**src/rtl/passcode_access_controller.sv**
```systemverilog
`default_nettype none
// ============================================================================
// Module   : passcode_access_controller
// Brief    : Arms on a due dose, unlocks the compartment on a passcode pass,
//            and enforces a timed lockout with alarm after repeated failures.
// Revision : 1.0 - initial release
// ============================================================================
module passcode_access_controller #(
    parameter int MAX_FAILS      = 3,
    parameter int UNLOCK_CYCLES  = 1000,
    parameter int LOCKOUT_CYCLES = 5000
) (
    input  logic       Clk,
    input  logic       Rst,
    input  logic [1:0] Pass_Fail_In,
    input  logic       Dose_Due,
    input  logic       Dispense_Ack,
    output logic       Unlock_Out,
    output logic       Lockout_Out,
    output logic       Alarm_Out,
    output logic       Missed_Dose,
    output logic [2:0] Attempt_Count,
    output logic [1:0] State_Out
);

    localparam int c_max_cycles = (UNLOCK_CYCLES > LOCKOUT_CYCLES) ? UNLOCK_CYCLES : LOCKOUT_CYCLES;
    localparam int c_timer_w    = $clog2(c_max_cycles);

    localparam logic [c_timer_w-1:0] c_unlock_load  = c_timer_w'(UNLOCK_CYCLES - 1);
    localparam logic [c_timer_w-1:0] c_lockout_load = c_timer_w'(LOCKOUT_CYCLES - 1);
    localparam logic [c_timer_w-1:0] c_timer_zero   = '0;
    localparam logic [2:0]           c_max_fails    = 3'(MAX_FAILS);

    typedef enum logic [1:0] {
        S_IDLE     = 2'b00,
        S_ARMED    = 2'b01,
        S_UNLOCKED = 2'b10,
        S_LOCKOUT  = 2'b11
    } state_t;

    state_t                 r_state;
    state_t                 w_state_nxt;
    logic [1:0]             r_prev;
    logic [c_timer_w-1:0]   r_timer;
    logic [c_timer_w-1:0]   w_timer_nxt;
    logic [2:0]             r_attempts;
    logic [2:0]             w_attempts_nxt;
    logic [2:0]             w_fail_cnt;
    logic                   r_missed;
    logic                   w_missed_nxt;
    logic                   w_pass_evt;
    logic                   w_fail_evt;

    // A result held across many cycles is only an event on its first cycle.
    assign w_pass_evt = (Pass_Fail_In == 2'b01) && (r_prev != 2'b01);
    assign w_fail_evt = (Pass_Fail_In == 2'b10) && (r_prev != 2'b10);
    assign w_fail_cnt = r_attempts + 3'd1;

    always_ff @(posedge Clk or negedge Rst) begin
        if (!Rst) begin
            r_state    <= S_IDLE;
            r_prev     <= 2'b00;
            r_timer    <= '0;
            r_attempts <= 3'd0;
            r_missed   <= 1'b0;
        end else begin
            r_state    <= w_state_nxt;
            r_prev     <= Pass_Fail_In;
            r_timer    <= w_timer_nxt;
            r_attempts <= w_attempts_nxt;
            r_missed   <= w_missed_nxt;
        end
    end

    always_comb begin
        w_state_nxt    = r_state;
        w_timer_nxt    = r_timer;
        w_attempts_nxt = r_attempts;
        w_missed_nxt   = 1'b0;
        case (r_state)
            S_IDLE: begin
                if (Dose_Due) begin
                    w_state_nxt = S_ARMED;
                end
            end
            S_ARMED: begin
                if (w_pass_evt) begin
                    w_state_nxt    = S_UNLOCKED;
                    w_attempts_nxt = 3'd0;
                    w_timer_nxt    = c_unlock_load;
                end else if (w_fail_evt) begin
                    w_attempts_nxt = w_fail_cnt;
                    if (w_fail_cnt == c_max_fails) begin
                        w_state_nxt = S_LOCKOUT;
                        w_timer_nxt = c_lockout_load;
                    end
                end else if (!Dose_Due) begin
                    w_state_nxt    = S_IDLE;
                    w_attempts_nxt = 3'd0;
                end
            end
            S_UNLOCKED: begin
                // Acknowledgement takes priority over a coincident timeout.
                if (Dispense_Ack) begin
                    w_state_nxt = S_IDLE;
                end else if (r_timer == c_timer_zero) begin
                    w_state_nxt  = S_IDLE;
                    w_missed_nxt = 1'b1;
                end else begin
                    w_timer_nxt = r_timer - 1'b1;
                end
            end
            S_LOCKOUT: begin
                if (r_timer == c_timer_zero) begin
                    w_attempts_nxt = 3'd0;
                    w_state_nxt    = Dose_Due ? S_ARMED : S_IDLE;
                end else begin
                    w_timer_nxt = r_timer - 1'b1;
                end
            end
            default: begin
                w_state_nxt = S_IDLE;
            end
        endcase
    end

    assign Unlock_Out    = (r_state == S_UNLOCKED);
    assign Lockout_Out   = (r_state == S_LOCKOUT);
    assign Alarm_Out     = (r_state == S_LOCKOUT);
    assign Missed_Dose   = r_missed;
    assign Attempt_Count = r_attempts;
    assign State_Out     = r_state;

endmodule
`default_nettype wire

```
**config.mk**
```make
export PLATFORM = asap7
export DESIGN_NAME = passcode_access_controller
export DESIGN_NICKNAME = d
export VERILOG_FILES = /design/src/rtl/passcode_access_controller.sv
export SDC_FILE = /design/constraint.sdc
export NUM_CORES = 1
export LEC_CHECK = 0
export BUFFER_PORTS_ARGS = -buffer_cell BUFx2_ASAP7_75t_R
export CAP_MARGIN = 20
export CORE_ASPECT_RATIO = 1.2
export CORE_MARGIN = 1.5
export CORE_UTILIZATION = 46
export CORNER = BC
export DETAILED_ROUTE_END_ITERATION = 8
export PLACE_DENSITY = 0.72
export SYNTH_ARGS = -nofsm -noshare
export SYNTH_HDL_FRONTEND = slang
export SYNTH_SLANG_ARGS = --single-unit
```
**constraint.sdc**
```tcl
# times in ps, capacitances in fF
create_clock -name Clk -period 256 [get_ports Clk]
set_clock_uncertainty 5 [all_clocks]
set_input_delay 51.2 -clock Clk [delete_from_list [all_inputs] [get_ports Clk]]
set_output_delay 51.2 -clock Clk [all_outputs]
set_load 1 [all_outputs]
```
==> flow_summary.yaml, run 1 <==
sta:
  worst_pin_slew_ps: 67.9
  post-route-period-util_pct: 85.7
  finalHoldViolCount: 0
  fin_setup_tns_ps: 0
  period_needed_ps: 219
  fmax_mhz: 4560
  setup-violations-final: 0
  drv_slew: 0
  relSlewSlack_pct: 78.8
  rsz0062_at_grt: "false"
setup_path:
  cp_top_family: "flip-flops"
  slowest_stage: "DFFASRHQNx1"
  cp-end-kind: "primary output"
  cpPeakStageDelay_ps: 69
  crit_required_ps: 200
  r2r_cells: 6
  worstSetupStartpointType: "flip-flop"
  arrival_ps: 163
  path_class: "flip-flop to primary output"
  reg2reg_slack_ps: 41
  cp_num_buf_inv: 2
  rr_endpoint: "r_timer[11]"
  crit_chain: "BUFx3, NOR2x1, BUFx2"
  critPathMaxFanout: 9
  r2r-start: "r_timer[0]"
route:
  via_per_inst: 5.99
  top_layer: "M5"
  drtAntennaViolNets: 0
  wl_per_cell_um: 1.55
  m2Wirelength_um: 134
  finalWirelength_um: 346
  wl_m4_um: 26
  drtIter0Drc: 40
  via_count: 1336
  drt_first_pass_iters: 2
  dr_wl_m3_um: 180
  drcViolationCount: 0
synthesis:
  ys_seq_area_share_pct: 40.8
  ys_types: 34
  synthArstFlopShare_pct: 100
  synth-seq-cells: 21
  avgSynthCellArea_sq_um: 0.140
  synthesis.instances: 139
  yosysTopAreaCell: "DFFASRHQNx1"
  syn_area_sq_um: 19.5
  synth.area.top_cells: "DFFASRHQNx1 41%, AND2x2 4.5%, AND3x1 4.5%"
  yosysWarnings: 1
  yosys.area.top_type_share_pct: 40.8
  ys.flop_type: "DFFASRHQNx1"
grt:
  grt_overflow_total: 0
  grt_usage_pct: 5.01
  grt_pass1_wl_um: 590
  grt_max_degree: 22
  grt_pass1_vias: 1320
clock_tree:
  postCtsSetupRepairBufs: 0
  numCtsBuffers: 3
  cts_buffer_depth: 2
  clkLatencyLatePin_ps: 35
  holdBufCountCts: 0
  cts_tree: "done"
  clk_pin_slew_worst_paths_ps: 26
  post_cts_resized: 0
  htreeDepth: 1
  cts.sinks: 21
  cts.root.buffer_cell: "BUFx2"
floorplanning:
  design.core.area_sq_um: 39.7
  io_pins: 15
  rows: 25
  dieHeight_um: 10.1
  start_util_pct: 49.1
  die_area_sq_um: 90.7
  die_w_um: 8.95
final_layout:
  final_util_pct: 56.7
  antenna_cells: 0
  fin_nets: 180
  syn_to_final_growth_pct: 15.5
  drive_gt1_share_pct: 28.3
place:
  place.port_buffers: 14
  place_hpwl_um: 262
  routabilityCongestion: 0.512
status:
  status: "finished, final reports clean"
power_and_ir_drop:
  p_per_area_nw_per_um2: 25400
  peakVddDrop_v: 0.0106
  leakagePower_nw: 10.6
min_path:
  whs_path_depth: 1
  min_path_type: "input pin to flip-flop"
  whs_endpoint: "r_prev[1]"
  worstHoldStart: "Pass_Fail_In[1]"
job:
  max-cap-violations: 0
## flip-flops by register name, indices dropped and copies added, names as in the netlist
name and flops:
r_timer 13, Attempt_Count 3, State_Out 2, r_prev 2, Missed_Dose 1
## worst reg2reg max path: stages (launching register included)
cell and delay [ps]:
DFFASRHQNx1 63, AND3x4 30, AND5x2 37, AND2x2 25, NAND2x1 13, XNOR2x1 19, OAI22x1 13
## routing by layer
metal,up-vias,track usage (%)
M3,46,10.3
M6,0,0
M7,-,0
M4,9,2.21
M1,526,-
M5,0,1.12
M2,755,10.6
## through the flow
stage / power (W) / instances / worst slack [ps] / hold slack (ps) / instance area (sq um)
6_report: 0.000572 / 223 / 36.6 / 8.06 / 22.5
5_1_grt: 0.000595 / 223 / 30.0 / 5.65 / 22.5
4_1_cts: 0.000573 / 223 / 37.8 / 7.90 / 22.5
3_5_place_dp: 0.000515 / 219 / 44.8 / 43.5 / 22.2
3_3_place_gp: 0.000512 / 219 / 44.4 / 42.9 / 22.2
2_1_floorplan: 0.000501 / 159 / 51.4 / 29.3 / 20.4
## final cells by class
| class | count | area [sq um] |
|---|---|---|
| fillers | 202 | 17.2 |
| multi-input cells | 90 | 9.72 |
| flip-flops and latches | 21 | 7.96 |
| well taps | 50 | 1.46 |
| repair buffers | 16 | 1.20 |
| inverters | 21 | 0.991 |
| tie cells | 21 | 0.919 |
| clock buffers | 4 | 0.292 |
## cell families (layout without fill, tap and decap cells)
logic type | Yosys count | in the layout | synth area share (%)
AND/OR/NAND/NOR | 52 | 52 | 26.7
buffers and inverters | 27 | 41 | 9.19
flip-flops | 21 | 21 | 40.8
other | 1 | 21 | 0.224
AO/OA/AOI/OAI | 37 | 37 | 22.2
XOR/XNOR | 1 | 1 | 0.896
## worst max-delay path by stage
stage / from / end / slack (ps) / depth (start not counted)
6_report: State_Out[1] / Alarm_Out / 37 / 3
5_1_grt: State_Out[1] / Alarm_Out / 30 / 3
4_1_cts: State_Out[1] / Alarm_Out / 38 / 3
3_5_place_dp: r_timer[0] / r_timer[11] / 45 / 6
3_3_place_gp: r_timer[0] / r_timer[11] / 44 / 6
2_1_floorplan: r_timer[0] / r_timer[7] / 51 / 7
## power breakdown
group | switching [W] | internal, W | total [W]
logic | 0.000152 | 0.000134 | 0.000286
registers | 0.0000663 | 0.000161 | 0.000227
clock network | 0.0000378 | 0.0000210 | 0.0000587
total | 0.000256 | 0.000316 | 0.000572
## cell usage in the layout, fill, tap and decap left out, types with 2 or more instances in the layout
| master | synthesis | final |
|---|---|---|
| INVx2 | 2 | 2 |
| OA21x2 | 8 | 8 |
| OA211x2 | 2 | 2 |
| OR3x1 | 5 | 5 |
| AO221x1 | 2 | 2 |
| NAND2x1 | 3 | 3 |
| AND2x4 | 2 | 2 |
| AO21x1 | 8 | 8 |
| AND2x2 | 10 | 10 |
| BUFx3 | 2 | 2 |
| TIEHIx1 | 1 | 21 |
| AND5x1 | 2 | 2 |
| BUFx2 | 1 | 18 |
| OAI21x1 | 5 | 5 |
| NOR2x1 | 10 | 10 |
| AOI211x1 | 2 | 2 |
| DFFASRHQNx1 | 21 | 21 |
| OR4x1 | 3 | 3 |
| INVx1 | 18 | 18 |
| AND3x1 | 10 | 10 |
| AND4x1 | 4 | 4 |
| AO22x1 | 2 | 2 |
| AOI21x1 | 4 | 4 |
## cell usage after synthesis, types with 2 or more instances
library cell  count
OR3x1             5
OR4x1             3
AND5x1            2
AND3x1           10
AOI211x1          2
AO21x1            8
BUFx6f            2
OAI21x1           5
INVx2             2
INVx1            18
AND2x2           10
OA21x2            8
OA211x2           2
AND4x1            4
NOR2x1           10
NAND2x1           3
AO221x1           2
AOI21x1           4
DFFASRHQNx1      21
BUFx3             2
AO22x1            2
AND2x4            2
(Power assumes the default switching activity.)
==> inputs of run 2 (changes only) <==
Clock period 256 ps to 270 ps, I/O delays scaled along.
==> run 2 against run 1 <==
Flip-flop and latch count unchanged. Largest cell class unchanged. Critical path depth unchanged. Via count grew 0.67%. Die area did not move. Combinational power shrank 6%. Routed wire length fell by 0.58%. Global-route usage fell by 0.092 points. Worst setup slack gained 10 ps. First-iteration DRC count down 25%. Cell count unchanged. Highest routed layer unchanged. Register-to-register slack improved by 6 ps.
==> flow_summary.yaml, run 2 (synthesized netlist as in run 1, its figures left out) <==
place:
  routabilityCongestion: 0.514
  placedInstanceArea_sq_um: 22.2
  place_hpwl_um: 276
  place.port_buffers: 14
  dp_cells: 219
setup_path:
  critPathMaxFanout: 10
  cp-end-kind: "primary output"
  crit_required_ps: 211
  path_class: "flip-flop to primary output"
  arrival_ps: 164
  worstSetupStartpointType: "flip-flop"
floorplanning:
  start_util_pct: 49.1
  die_area_sq_um: 90.7
  design.core.area_sq_um: 39.7
  rows: 25
  dieHeight_um: 10.1
  io_pins: 15
  die_w_um: 8.95
job:
  max-cap-violations: 0
clock_tree:
  clk_pin_slew_worst_paths_ps: 27
  htreeDepth: 1
  cts.sinks: 21
  post_cts_resized: 0
  holdBufCountCts: 0
  cts_buffer_depth: 2
  clkLatencyLatePin_ps: 35
  cts_tree: "done"
  cts.root.buffer_cell: "BUFx2"
  postCtsSetupRepairBufs: 0
  numCtsBuffers: 3
power_and_ir_drop:
  p_int_w: 0.000300
  p_per_area_nw_per_um2: 24000
  p_comb_share_pct: 49.7
  power.switching_w: 0.000242
  swShare_pct: 44.6
  peakVddDrop_v: 0.00871
  leakagePower_nw: 10.6
  p_seq_share_pct: 40.1
  p_clk_share_pct: 10.2
min_path:
  min_path_type: "input pin to flip-flop"
grt:
  grt_pass1_wl_um: 572
  grt_pass1_vias: 1264
  grt_max_degree: 22
  grt_usage_pct: 4.92
  grt_overflow_total: 0
route:
  dr_wl_m3_um: 184
  via_per_inst: 6.03
  via_count: 1345
  drtIter0Drc: 30
  m2Wirelength_um: 126
  wl_m4_um: 28
  finalWirelength_um: 344
  wl_per_cell_um: 1.54
  drtAntennaViolNets: 0
  top_layer: "M5"
  drcViolationCount: 0
  drt_first_pass_iters: 3
final_layout:
  syn_to_final_growth_pct: 15.5
  drive_gt1_share_pct: 28.3
  final_util_pct: 56.7
  antenna_cells: 0
  postLayoutCellArea_sq_um: 22.5
  largest_register: "r_timer"
  largest_register_ffs: 13
  fillers: 209
  final_cells: 223
  final_cell_mix: "21 x DFFASRHQNx1, 21 x TIEHIx1, 18 x INVx1, 18 x BUFx2"
  fin_nets: 180
sta:
  worst_pin_slew_ps: 72.4
  hold_ws_ps: 10.4
  period_needed_ps: 223
  fmax_mhz: 4480
  post-route-period-util_pct: 82.7
  drv_slew: 0
  rsz0062_at_grt: "false"
  finalHoldViolCount: 0
  setup-violations-final: 0
  relSlewSlack_pct: 77.4
  fin_setup_tns_ps: 0
status:
  status: "finished, final reports clean"
## run 2: cell counts in the layout (fill, tap and decap cells not counted)
Identical to the previous run, type by type.
## run 2: path summary, 6_finish.rpt
path | from | end | slack [ps] | cells past startpoint
min in group asynchronous | Rst | r_timer[5] | 20 | 1
hold reg to reg | r_timer[1] | r_timer[1] | 44 | 1
max in group asynchronous | Rst | r_prev[0] | 225 | 1
hold / removal | Pass_Fail_In[1] | r_prev[1] | 10 | 1
setup / recovery | State_Out[1] | Unlock_Out | 47 | 3
setup reg to reg | State_Out[1] | r_timer[7] | 47 | 6
## run 2: stage by stage
| stage | total power, W | worst slack, ps |
|---|---|---|
| detailed placement | 0.000490 | 55.3 |
| CTS | 0.000544 | 47.8 |
| floorplan | 0.000475 | 65.4 |
| global placement | 0.000484 | 58.3 |
| global route | 0.000563 | 40.5 |
| finish | 0.000542 | 46.7 |
## run 2: worst max-delay path, cell delays in order, from the launching register on
cell,delay (ps)
DFFASRHQNx1,72
INVx2,22
AND2x2,19
BUFx2,13
## run 2: power groups by stage
stage | combinational, W | clock (W) | sequential, W
floorplan | 0.000274 | 0 | 0.000201
global placement | 0.000266 | 0 | 0.000218
detailed placement | 0.000270 | 0 | 0.000220
CTS | 0.000270 | 0.0000564 | 0.000217
global route | 0.000282 | 0.0000596 | 0.000221
finish | 0.000270 | 0.0000552 | 0.000217
## run 2: routing by layer
layer | vias to the layer above | track usage, %
M1 | 527 | -
M2 | 767 | 10.2
M3 | 44 | 10.2
M4 | 7 | 2.21
M5 | 0 | 1.27
M6 | 0 | 0
M7 | - | 0
## run 2: final cells by class
class | instances | area, sq um | share of cell area [%]
multi-input combinational | 90 | 9.72 | 43.1
sequential | 21 | 7.96 | 35.3
tap | 50 | 1.46 | 6.47
timing repair buffer | 16 | 1.20 | 5.30
inverter | 21 | 0.991 | 4.40
tie | 21 | 0.919 | 4.08
clock buffer | 4 | 0.292 | 1.29
==> inputs of run 3 (changes only) <==
Settings changed: PLACE_DENSITY 0.72 to 0.75.
Clock period 270 ps to 203 ps, I/O delays scaled along.
==> run 3 against run 2 <==
Sequential power up 18%. Highest routed layer unchanged. Sequential share of layout area down 2.2 points. Clock-buffer cell count is the same. Via count rose by 8.6%. Flip-flop and latch count stayed put. Global-route usage rose by 0.42 points. First-iteration DRC count decreased by 17%. Cell area increased by 6.8%.
==> flow_summary.yaml, run 3 (synthesized netlist as in run 1, its figures left out) <==
final_layout:
  largest_register: "r_timer"
  drive_gt1_share_pct: 35.3
  final_cells: 240
  largest_register_ffs: 13
  syn_to_final_growth_pct: 23.3
  postLayoutCellArea_sq_um: 24.1
  final_cell_mix: "21 x DFFASRHQNx1, 21 x TIEHIx1, 20 x BUFx2"
  fin_nets: 197
  antenna_cells: 0
route:
  via_per_inst: 6.08
  m2Wirelength_um: 125
  wl_m4_um: 42
  drtAntennaViolNets: 0
  top_layer: "M5"
  dr_wl_m3_um: 191
  drt_first_pass_iters: 3
  finalWirelength_um: 369
  drtIter0Drc: 25
  via_count: 1460
  drcViolationCount: 0
  wl_per_cell_um: 1.54
sta:
  relSlewSlack_pct: 77.8
  setup-violations-final: 0
  finalHoldViolCount: 0
  drv_slew: 0
  post-route-period-util_pct: 96.8
  fmax_mhz: 5090
  period_needed_ps: 197
  fin_setup_tns_ps: 0
  rsz0062_at_grt: "false"
  worst_pin_slew_ps: 71.1
clock_tree:
  cts_buffer_depth: 2
  cts.sinks: 21
  clk_pin_slew_worst_paths_ps: 26
  cts_tree: "done"
  numCtsBuffers: 3
  clkLatencyLatePin_ps: 35
  cts.root.buffer_cell: "BUFx2"
  htreeDepth: 1
setup_path:
  crit_chain: "AND4x1, AND5x1, AOI21x1, AND2x4, NAND3x1, OA211x2"
  worstSetupStartpointType: "flip-flop"
  cpPeakStageDelay_ps: 52
  cp-end-kind: "flip-flop"
  crit_required_ps: 221
  path_class: "flip-flop to flip-flop"
  critPathMaxFanout: 13
  slowest_stage: "DFFASRHQNx1"
  r2r-start: "r_timer[1]"
  arrival_ps: 214
  crit_start: "r_timer[1]"
grt:
  grt_max_degree: 22
  grt_usage_pct: 5.34
  grt_overflow_total: 0
  grt_pass1_wl_um: 621
  grt_pass1_vias: 1389
power_and_ir_drop:
  leakagePower_nw: 12.1
  peakVddDrop_v: 0.0130
  p_per_area_nw_per_um2: 33100
place:
  place.port_buffers: 14
  routabilityCongestion: 0.523
  place_hpwl_um: 288
  dp_cells: 230
  placedInstanceArea_sq_um: 23.2
floorplanning:
  dieHeight_um: 10.1
  die_area_sq_um: 90.7
  rows: 25
  start_util_pct: 49.1
  die_w_um: 8.95
  io_pins: 15
  design.core.area_sq_um: 39.7
job:
  max-cap-violations: 0
status:
  status: "finished, final reports clean"
min_path:
  min_path_type: "input pin to async pin"
[run 3: cell types whose count changed in the layout (fill, tap and decap cells not counted)]
| cell | previous run | this run |
|---|---|---|
| AO21x1 | 8 | 7 |
| BUFx2 | 18 | 20 |
| BUFx3 | 2 | 17 |
| AO21x2 | 0 | 1 |
| AND2x4 | 2 | 3 |
| AND2x2 | 10 | 9 |
[run 3: critical path, delay by kind of cell, from the launching register on]
kind / cells / cell delay (ps)
and+or+nand+nor: 4 / 93
AOI/OAI and AO/OA: 2 / 33
DFF: 1 / 51
[run 3: final timing paths]
kind	endpoint	slack [ps]	cells past startpoint
max	r_timer[7]	6	6
min	r_timer[10]	6	1
max reg2reg	r_timer[7]	6	6
min reg2reg	r_timer[4]	47	2
max in group asynchronous	r_timer[12]	169	1
min in group Clk	r_prev[1]	9	2
[run 3: metrics by stage]
step | total power [W] | util [%] | setup WS (ps) | hold slack, ps
2_1_floorplan | 0.000632 | - | 0.656 | 18.7
3_3_place_gp | 0.000697 | 58.4 | 7.05 | 37.8
3_5_place_dp | 0.000705 | 58.4 | 5.57 | 37.9
4_1_cts | 0.000778 | 59.5 | 2.55 | 6.99
5_1_grt | 0.000827 | 60.6 | 1.28 | 5.86
6_report | 0.000798 | 60.6 | 6.46 | 5.85
[run 3: area by class of cell]
class	count	area (sq um)
Multi-Input combinational cell	90	9.80
Inverter	21	0.991
Tie cell	21	0.919
Clock buffer	4	0.292
Tap cell	50	1.46
Fill cell	228	15.7
Timing Repair Buffer	33	2.65
Sequential cell	21	7.96
[run 3: report_power, final]
group / internal, W / switching (W) / total (W) / leakage [nW]
combinational: 0.000230 / 0.000238 / 0.000468 / 9.51
sequential: 0.000203 / 0.0000532 / 0.000256 / 2.39
clock: 0.0000264 / 0.0000474 / 0.0000738 / 0.174
total: 0.000459 / 0.000339 / 0.000798 / 12.1
[run 3: per-layer routing]
| metal | track usage [%] | up-vias |
|---|---|---|
| M7 | 0 | - |
| M6 | 0 | 0 |
| M5 | 1.59 | 0 |
| M4 | 2.26 | 10 |
| M3 | 11.4 | 85 |
| M2 | 10.6 | 804 |
| M1 | - | 561 |
[run 3: timing repair]
| action | 4_1_cts | 5_1_grt |
|---|---|---|
| gates resized for setup | 0 | 2 |
| hold buffers | 2 | 0 |
| setup buffers | 0 | 4 |
| hold endpoints to repair | 2 | 0 |
| endpoints found under the setup margin | 0 | 3 |
